`src/rtl/i2c_sensor_target_pkg.sv`:
```
// i2c_sensor_target_pkg: state encoding, register map and read mux shared by the I2C sensor target
package i2c_sensor_target_pkg;
  typedef enum logic [3:0] {
    S_IDLE, S_ADDR, S_ADDR_ACK, S_REG, S_REG_ACK, S_WDATA, S_WDATA_ACK, S_RDATA, S_RACK
  } state_t;
  localparam logic [7:0] REG_TEMP   = 8'h00;
  localparam logic [7:0] REG_FRAC   = 8'h0F;
  localparam logic [7:0] REG_CFG_WR = 8'h09;
  localparam logic [7:0] REG_CFG_RD = 8'h03;
  function automatic logic [7:0] reg_read(input logic [7:0] ptr, input logic [7:0] t_int,
                                          input logic [7:0] t_frac, input logic [7:0] cfg);
    return ptr == REG_TEMP ? t_int : ptr == REG_FRAC ? t_frac : ptr == REG_CFG_RD ? cfg : 8'h00;
  endfunction
  function automatic logic is_ack(input state_t s);
    return s inside {S_ADDR_ACK, S_REG_ACK, S_WDATA_ACK};
  endfunction
endpackage

```
`src/rtl/i2c_sensor_target_line_sync.sv`:
```
// i2c_line_sync: SCL/SDA synchronizers with START, STOP and SCL edge detection
module i2c_line_sync #(
  parameter int SYNC_STAGES = 2
) (
  input  logic i_clk,
  input  logic i_rst,
  input  logic i_scl,
  input  logic i_sda,
  output logic o_sda,
  output logic o_scl_rise,
  output logic o_scl_fall,
  output logic o_start,
  output logic o_stop
);
  logic [SYNC_STAGES-1:0] scl_sync_q, sda_sync_q;
  logic scl_prev_q, sda_prev_q, scl_s, sda_s;
  assign scl_s = scl_sync_q[SYNC_STAGES-1];
  assign sda_s = sda_sync_q[SYNC_STAGES-1];
  // synchronizer chains plus one-cycle-old copies for edge detection; idle bus level is high
  always_ff @(posedge i_clk or posedge i_rst)
    if (i_rst) begin
      scl_sync_q <= '1;
      sda_sync_q <= '1;
      scl_prev_q <= 1'b1;
      sda_prev_q <= 1'b1;
    end else begin
      scl_sync_q <= SYNC_STAGES'({scl_sync_q, i_scl});
      sda_sync_q <= SYNC_STAGES'({sda_sync_q, i_sda});
      scl_prev_q <= scl_s;
      sda_prev_q <= sda_s;
    end
  assign o_sda      = sda_s;
  assign o_scl_rise = scl_s & ~scl_prev_q;
  assign o_scl_fall = ~scl_s & scl_prev_q;
  assign o_start    = scl_s & scl_prev_q & sda_prev_q & ~sda_s;
  assign o_stop     = scl_s & scl_prev_q & ~sda_prev_q & sda_s;
endmodule

```
`src/rtl/i2c_sensor_target.sv`:
```
// i2c_sensor_target: I2C target exposing a temperature snapshot and one config register
module i2c_sensor_target
  import i2c_sensor_target_pkg::*;
#(
  parameter logic [6:0] ADDR7       = 7'h4E,
  parameter logic [7:0] CFG_RESET   = 8'h00,
  parameter int         SYNC_STAGES = 2
) (
  input  logic       i_clk,
  input  logic       i_rst,
  input  logic       i_scl,
  input  logic       i_sda,
  output logic       o_sda_oe,
  input  logic [7:0] i_temp_int,
  input  logic [7:0] i_temp_frac,
  output logic [7:0] o_cfg,
  output logic       o_cfg_wr,
  output logic       o_busy
);
  logic sda_s, scl_rise, scl_fall, start, stop;
  state_t state_q, state_d;
  logic [2:0] cnt_q, cnt_d;
  logic [7:0] shift_q, shift_d, ptr_q, ptr_d, tx_q, tx_d, cfg_q, cfg_d;
  logic [7:0] snap_int_q, snap_int_d, snap_frac_q, snap_frac_d;
  logic phase_q, phase_d, cfg_wr_q, cfg_wr_d, busy_q, busy_d;
  logic [7:0] byte_in;
  logic last, addr_hit, in_rx, in_ack;

  i2c_line_sync #(.SYNC_STAGES(SYNC_STAGES)) u_sync (
    .i_clk     (i_clk),
    .i_rst     (i_rst),
    .i_scl     (i_scl),
    .i_sda     (i_sda),
    .o_sda     (sda_s),
    .o_scl_rise(scl_rise),
    .o_scl_fall(scl_fall),
    .o_start   (start),
    .o_stop    (stop)
  );

  assign byte_in  = {shift_q[6:0], sda_s};
  assign last     = cnt_q == 3'd0;
  assign addr_hit = byte_in[7:1] == ADDR7;
  assign in_rx    = state_q inside {S_ADDR, S_REG, S_WDATA};
  assign in_ack   = is_ack(state_q);

  // state register
  always_ff @(posedge i_clk or posedge i_rst)
    if (i_rst) state_q <= S_IDLE;
    else state_q <= state_d;

  // next state: bus conditions override everything; ACK states leave on their second SCL fall
  always_comb begin
    state_d = state_q;
    if (stop) state_d = S_IDLE;
    else if (start) state_d = S_ADDR;
    else
      case (state_q)
        S_IDLE:      state_d = S_IDLE;
        S_ADDR:      if (scl_rise && last) state_d = addr_hit ? S_ADDR_ACK : S_IDLE;
        S_ADDR_ACK:  if (scl_fall && phase_q) state_d = shift_q[0] ? S_RDATA : S_REG;
        S_REG:       if (scl_rise && last) state_d = S_REG_ACK;
        S_REG_ACK:   if (scl_fall && phase_q) state_d = S_WDATA;
        S_WDATA:     if (scl_rise && last) state_d = S_WDATA_ACK;
        S_WDATA_ACK: if (scl_fall && phase_q) state_d = S_WDATA;
        S_RDATA:     if (scl_fall && last) state_d = S_RACK;
        S_RACK:      if (scl_rise && sda_s) state_d = S_IDLE;
                     else if (scl_fall && phase_q) state_d = S_RDATA;
        default:     state_d = S_IDLE;
      endcase
  end

  // datapath next values: bit counter wraps 0->7 so every byte starts at bit 7 without reload
  always_comb begin
    cnt_d       = cnt_q;
    shift_d     = shift_q;
    phase_d     = phase_q;
    ptr_d       = ptr_q;
    tx_d        = tx_q;
    cfg_d       = cfg_q;
    cfg_wr_d    = 1'b0;
    snap_int_d  = snap_int_q;
    snap_frac_d = snap_frac_q;
    if (scl_rise && in_rx) begin
      shift_d = byte_in;
      cnt_d   = cnt_q - 3'd1;
    end
    if (scl_fall && state_q == S_RDATA) begin
      tx_d  = {tx_q[6:0], 1'b0};
      cnt_d = cnt_q - 3'd1;
    end
    if (in_ack && scl_fall) phase_d = ~phase_q;
    if (state_q == S_RACK) phase_d = scl_rise ? ~sda_s : scl_fall ? 1'b0 : phase_q;
    if (state_q == S_ADDR && scl_rise && last && addr_hit && sda_s) begin
      snap_int_d  = i_temp_int;
      snap_frac_d = i_temp_frac;
    end
    if (state_q == S_REG && scl_rise && last) ptr_d = byte_in;
    if (state_q == S_WDATA && scl_rise && last) begin
      ptr_d    = ptr_q + 8'd1;
      cfg_d    = ptr_q == REG_CFG_WR ? byte_in : cfg_q;
      cfg_wr_d = ptr_q == REG_CFG_WR;
    end
    if (state_q == S_RDATA && scl_fall && last) ptr_d = ptr_q + 8'd1;
    if (state_d == S_RDATA && state_q != S_RDATA) tx_d = reg_read(ptr_q, snap_int_q, snap_frac_q, cfg_q);
    if (start || stop) begin
      cnt_d   = 3'd7;
      phase_d = 1'b0;
    end
  end

  // busy rises on an address match and drops whenever the target returns to IDLE
  always_comb begin
    busy_d = (state_q == S_ADDR && state_d == S_ADDR_ACK) ? 1'b1 : state_d == S_IDLE ? 1'b0 : busy_q;
  end

  // datapath registers
  always_ff @(posedge i_clk or posedge i_rst)
    if (i_rst) begin
      cnt_q       <= 3'd7;
      shift_q     <= '0;
      phase_q     <= 1'b0;
      ptr_q       <= '0;
      tx_q        <= '1;
      cfg_q       <= CFG_RESET;
      cfg_wr_q    <= 1'b0;
      snap_int_q  <= '0;
      snap_frac_q <= '0;
      busy_q      <= 1'b0;
    end else begin
      cnt_q       <= cnt_d;
      shift_q     <= shift_d;
      phase_q     <= phase_d;
      ptr_q       <= ptr_d;
      tx_q        <= tx_d;
      cfg_q       <= cfg_d;
      cfg_wr_q    <= cfg_wr_d;
      snap_int_q  <= snap_int_d;
      snap_frac_q <= snap_frac_d;
      busy_q      <= busy_d;
    end

  // SDA pull-down from registered state only, so reset releases the line immediately
  always_comb begin
    o_sda_oe = (in_ack && phase_q) || (state_q == S_RDATA && !tx_q[7]);
  end

  assign o_cfg    = cfg_q;
  assign o_cfg_wr = cfg_wr_q;
  assign o_busy   = busy_q;
endmodule

```
`config.mk`:
```
export PLATFORM = ihp-sg13g2
export DESIGN_NAME = i2c_sensor_target
export DESIGN_NICKNAME = d
export VERILOG_FILES = /design/src/rtl/i2c_sensor_target_pkg.sv /design/src/rtl/i2c_sensor_target_line_sync.sv /design/src/rtl/i2c_sensor_target.sv
export SDC_FILE = /design/constraint.sdc
export NUM_CORES = 1
export LEC_CHECK = 0
export BUFFER_PORTS_ARGS = -buffer_cell sg13g2_buf_2
export CORE_AREA = 20 20 134 137
export DETAILED_ROUTE_END_ITERATION = 6
export DIE_AREA = 0 0 154 157
export SYNTH_ARGS = -nofsm -noshare
export SYNTH_HDL_FRONTEND = slang
export SYNTH_HIERARCHICAL = 1
export SYNTH_SLANG_ARGS = --single-unit
```
`constraint.sdc`:
```
create_clock -name i_clk -period 3.4 [get_ports i_clk]
set_input_delay 0.34 -clock i_clk [delete_from_list [all_inputs] [get_ports i_clk]]
set_output_delay 0.34 -clock i_clk [all_outputs]
set_load 0.1 [all_outputs]
```
==> results.ini, run 1 <==
[run_status]
status=finished with violations
violations=fanout limit

[clock_network]
clock_latency_ns=0.32
cts_setup_buffers=0
cts_buffers=17
cts-root-buf=buf_4
htree_levels=4
hold_buffers=0
cts_tree=done
clk_transition_reported_paths_ns=0.03
ctsResizeCount=0
cts_buffer_depth=2
cts.sinks=63

[power_and_ir_drop]
seq_power_share_pct=63.3
clkPwrFrac_pct=31.3
ir_drop_mv=3.78
switchingPower_mw=0.291
p_leak_nw=447
p_per_area_mw_per_mm2=279
pwr-share-comb_pct=5.4
p_int_mw=1.48
p_sw_share_pct=16.4

[placement]
dp_hpwl_um=7050
dp_slack_ns=1.70
place.gp.congestion=0.505
io_buffers=30

[detailed_routing]
drtIter0Drc=111
ant_nets=0
wl_metal4_um=215
vias_per_cell=6.62
drt-metal2-wl_um=4420
vias=2278
wl_metal3_um=4580
first_pass_iters=4
remaining_drc_errors=0
routedWlPerCell_um=26.8
routed_wl_um=9210

[logic_synthesis]
netlist.area_leader.share_pct=54.5
avgSynthCellArea_um2=19.6
yosysSeqAreaShare_pct=54.5
ys_warn_count=4
netlist_instances=289
synth_ff_type=dfrbpq_1
synthesis.area_mm2=0.00567
synth_top_area_cell=dfrbpq_1
synth-seq-cells=63
synth.distinct_cells=32
synthesis.nets=309
synth_area_leaders=dfrbpq_1 (54%), mux2_1 (14%), a221oi_1 (3.3%)

[sta]
slew_headroom_pct=85.5
slew_violations=0
tightest_slew_ns=0.364
finClkSkew_ns=0.00284
setup_viol=0
final.setup.tns_ns=0
min_period_ns=1.94
hold_ws_ns=0.120
rsz0062_at_grt=no
min_period_over_period_pct=57.2
finalHoldViolCount=0
setup_ws_ns=1.46
fmax_mhz=514
drv_fanout=1

[final_layout]
layout-drive-gt1-share_pct=16.3
final_util_pct=49.3
areaGrowthSynthToFinish_pct=12.1
fin_nets=365
antennaDiodeCount=0
final_common_cell=dfrbpq_1
final_cell_mix=dfrbpq_1 (63), mux2_1 (44), buf_2 (30), nor2_1 (21), inv_1 (19)

[global_route]
grt_pass1_wl_um=14900
grt_use_total_pct=5.54
grt_antenna_before_repair=0
grt_pass1_vias=2376
grt_max_degree=17
grt_overflow_total=0

[worst_hold_path]
min_path_type=in -> reg

[worst_setup_path]
crit_path_cell_trace=buf_1 -> nor2b_1 -> nor2b_1 -> a22oi_1 -> inv_1 -> buf_2
cp.buffers_inverters=3
critPathTopFamily=simple AND/OR/NAND/NOR gates
critPathSlowestCell=dfrbpq_1
start_kind=flop
worst_path_most_repeated_cell=nor2b_1
crit_fanout=7
max_stage_delay_ns=0.24
worst-setup-path-type=reg -> out
worstSetupEndpointType=output pin
required_ns=3.06
cp_data_arrival_time_ns=1.60

[floorplanning]
die-area_mm2=0.0242
io_pins=31
core-area_mm2=0.0129
rows=30
die_x_um=154
initial_core_util_pct=43.9
tapCellCount=0
die_h_um=157

[flow_run]
cap_violations=0

power by group through the flow:
stage | logic, mW | registers (mW) | clock network, mW
CTS | 0.0965 | 1.12 | 0.563
finish | 0.0956 | 1.12 | 0.554
floorplan | 0.0695 | 1.12 | 0
detailed placement | 0.0961 | 1.13 | 0
global placement | 0.0954 | 1.13 | 0
global route | 0.107 | 1.13 | 0.595
cells in the mapped netlist, types with 3 or more instances:
cell,instances
nor2b_1,8
buf_2,6
nor2_1,21
nand2b_1,8
nand3b_1,4
and2_1,12
o21ai_1,11
nand2_1,14
nor4_2,4
a22oi_1,7
inv_1,18
mux2_1,44
buf_4,3
nand3_1,10
dfrbpq_1,63
or2_1,3
a21o_1,3
nor3_1,4
a221oi_1,13
nor4_1,3
and4_1,3
a21oi_1,7
nand4_1,6
cells by family (layout without fill, tap and decap cells):
logic type / Yosys count / after routing / synth area share, %
mux: 44 / 44 / 14.1
compound gates: 41 / 41 / 8.22
flops: 63 / 63 / 54.5
buf+inv: 31 / 86 / 4.10
xor+xnor: 3 / 3 / 0.769
simple gates: 107 / 107 / 18.3
flip-flops by register name, indices dropped and copies added, names as in the netlist:
name               cells
o_cfg                  8
ptr_q                  8
snap_frac_q            8
snap_int_q             8
tx_q                   8
shift_q                7
state_q                4
cnt_q                  3
u_sync/scl_sync_q      2
u_sync/sda_sync_q      2
o_busy                 1
o_cfg_wr               1
phase_q                1
u_sync/scl_prev_q      1
u_sync/sda_prev_q      1
final cells by class:
cell class	instances	area, µm²
multi-input combinational	195	2350
clock buffer	17	392
fill	718	6550
sequential	63	3090
clock inverter	1	5.44
timing repair buffer	48	403
inverter	20	120
per-stage QoR:
stage | total power [mW] | cells | instance area (µm²)
6_report | 1.77 | 344 | 6350
5_1_grt | 1.83 | 344 | 6350
4_1_cts | 1.78 | 344 | 6350
3_5_place_dp | 1.23 | 326 | 5960
3_3_place_gp | 1.23 | 326 | 5960
2_1_floorplan | 1.19 | 289 | 5670
path summary, 6_finish.rpt:
path	cells past startpoint	startpoint	endpoint	slack, ns
max in group asynchronous	5	i_rst	snap_frac_q[4]	2.33
min in group asynchronous	2	i_rst	state_q[3]	0.27
min	2	i_scl	u_sync/scl_sync_q[0]	0.12
min reg2reg	0	u_sync/sda_sync_q[0]	u_sync/sda_sync_q[1]	0.19
max reg2reg	7	u_sync/scl_prev_q	ptr_q[1]	1.67
max	6	state_q[2]	o_sda_oe	1.46
per-layer routing:
layer,part of all wire (%),global-route usage [%]
Metal2,48,12.8
Metal4,2.3,0.0779
Metal5,0,0
Metal3,50,9.67
No activity file was read; power rests on OpenSTA's default activity.
==> run 2, diff against run 1 <==
ABC_AREA = 1   (was default)
CORE_AREA = 20 20 137 140   (was 20 20 134 137)
DIE_AREA = 0 0 157 160   (was 0 0 154 157)
clock period = 1.8 ns   (was 3.4 ns; I/O delays follow)
==> run 2 against run 1 <==
Effect of this change:
- the flow still finishes with violations (fanout limit)
- sequential power grew 90%
- largest power group unchanged
- non-clock buffer count up 3
- synthesized area up 5.5%
- largest cell class unchanged
- first-iteration DRC count is 30% lower
- core utilization grew 0.15 points
- critical endpoint is now tx_q[0]
- via count up 18%
==> results.ini, run 2 <==
[sta]
drv_fanout=1
setup_viol=0
finalHoldViolCount=0
final.setup.tns_ns=0
min_period_ns=1.55
rsz0062_at_grt=no
slew_headroom_pct=84.8
finClkSkew_ns=0.00379
setup_ws_ns=0.249
fmax_mhz=645
slew_violations=0
min_period_over_period_pct=86.2
tightest_slew_ns=0.381

[worst_setup_path]
start_kind=flop
critPathSlowestCell=nor3_2
crit_fanout=8
r2r_slack_ns=0.25
max_stage_delay_ns=0.21
cp_data_arrival_time_ns=1.76
worstSetupEndpointType=flop
worst-setup-path-type=reg -> reg
crit_path_cell_trace=inv_2 -> nor2_1 -> inv_1 -> nor3_2 -> nand2_1 -> nand3b_1 -> nor2_2 -> nor2_2 -> nand2_2 -> buf_2 -> nand2_1 -> nor2b_1 -> nor2b_1
required_ns=2.01

[logic_synthesis]
netlist_instances=393
yosysMostFrequentCell=nand2_1
synth_area_leaders=dfrbpq_1 (52%), nand2_1 (11%), nand3_1 (5.8%)
ys_top_cells_by_count=nand2_1 (91), dfrbpq_1 (63), inv_1 (45), nand3_1 (38), nor2_1 (31)
synth-seq-cells=63
synth.distinct_cells=27
synth_ff_type=dfrbpq_1
netlist.area_leader.share_pct=51.6
synthesis.area_mm2=0.00598
yosysSeqAreaShare_pct=51.6
ys_warn_count=4
avgSynthCellArea_um2=15.2
synthesis.nets=413
synth_top_area_cell=dfrbpq_1

[clock_network]
cts_buffer_depth=2
cts_tree=done
cts_setup_buffers=0
htree_levels=4
cts-root-buf=buf_4
clk_transition_reported_paths_ns=0.03
cts.sinks=63
cts_buffers=17
clock_latency_ns=0.33

[detailed_routing]
remaining_drc_errors=0
wl_metal4_um=213
drtIter0Drc=78
vias=2679
first_pass_iters=4
ant_nets=0
wl_metal3_um=4490
drt-metal2-wl_um=5300
routed_wl_um=10000
vias_per_cell=5.89
routedWlPerCell_um=22.0

[final_layout]
fillers=800
final_common_cell=nand2_1
areaGrowthSynthToFinish_pct=12.9
final_cell_mix=nand2_1 (91), dfrbpq_1 (63), inv_1 (46), nand3_1 (38), buf_2 (32)
antennaDiodeCount=0
instances_no_fill=455
fin_nets=476
layout-drive-gt1-share_pct=21.1

[placement]
dp_hpwl_um=7750
io_buffers=30
dp.cells=435
place.gp.congestion=0.496
dp_slack_ns=0.200

[run_status]
violations=fanout limit
status=finished with violations

[global_route]
grt_pass1_vias=2701
grt_antenna_before_repair=0
grt_use_total_pct=5.66
grt_max_degree=17
grt_pass1_wl_um=16200
grt_overflow_total=0

[worst_hold_path]
min_path_type=in -> reg

[power_and_ir_drop]
p_leak_nw=468
p_per_area_mw_per_mm2=512
ir_drop_mv=3.90

[floorplanning]
die_h_um=160
rows=31
core-area_mm2=0.0137
initial_core_util_pct=43.8
io_pins=31
tapCellCount=0
die-area_mm2=0.0251
die_x_um=157

[flow_run]
cap_violations=0

==> run 2: final timing paths <==
kind | end | depth (start not counted) | startpoint
setup / recovery | tx_q[0] | 13 | u_sync/scl_prev_q
hold / removal | snap_int_q[0] | 2 | i_temp_int[0]
setup reg to reg | tx_q[0] | 13 | u_sync/scl_prev_q
hold reg to reg | u_sync/sda_sync_q[1] | 0 | u_sync/sda_sync_q[0]
max in group asynchronous | state_q[2] | 4 | i_rst
min in group asynchronous | u_sync/scl_sync_q[0] | 2 | i_rst
==> run 2: metrics by stage <==
stage          total power, mW  util, %  cell area [µm²]  hold slack (ns)
2_1_floorplan             2.32        -             5980            0.184
3_3_place_gp              2.40     46.2             6320            0.184
3_5_place_dp              2.41     46.2             6320            0.185
4_1_cts                   3.48     49.4             6750           0.0267
5_1_grt                   3.58     49.4             6750           0.0172
6_report                  3.46     49.4             6750           0.0425
==> run 2: routing by layer <==
layer / share of wire (%) / track usage (%) / vias to the layer above
Metal2: 53 / 14.1 / 1194
Metal4: 2.1 / 0 / 3
Metal5: 0.12 / 0 / -
Metal1: - / - / 1435
Metal3: 45 / 9.07 / 47
==> run 2: area by class of cell <==
class / instances / area [µm²] / share of cell area (%)
clock buffers: 17 / 392 / 5.80
clock inverters: 1 / 5.44 / 0.0806
inverters: 53 / 318 / 4.70
multi-input cells: 270 / 2510 / 37.1
flip-flops and latches: 63 / 3090 / 45.7
repair buffers: 51 / 446 / 6.61
==> run 2: kinds of logic (layout without fill, tap and decap cells) <==
| group | count (synthesis) | in the layout | share of synthesized area, % |
|---|---|---|---|
| muxes | 16 | 16 | 4.85 |
| AOI/OAI and AO/OA | 39 | 39 | 6.37 |
| and+or+nand+nor | 213 | 213 | 30.1 |
| DFF | 63 | 63 | 51.6 |
| buffers and inverters | 60 | 122 | 6.55 |
| xor gates and xnor gates | 2 | 2 | 0.485 |
==> run 2: power breakdown <==
group          switching (mW)  internal, mW
Sequential             0.0729          2.05
Clock                   0.394         0.670
Combinational           0.169         0.100
Total                   0.636          2.82
==> run 2: timing repair <==
action,CTS,global route
resized for setup,0,1
endpoints found under the setup margin,0,1
endpoints found under the hold margin,2,0
hold buffers,2,0
==> run 2: critical path, delay by kind of cell, from the launching register on <==
| kind | cells | cell delay (ns) |
|---|---|---|
| buffers and inverters | 3 | 0.28 |
| flip-flops | 1 | 0.20 |
| AND/OR/NAND/NOR | 10 | 0.96 |
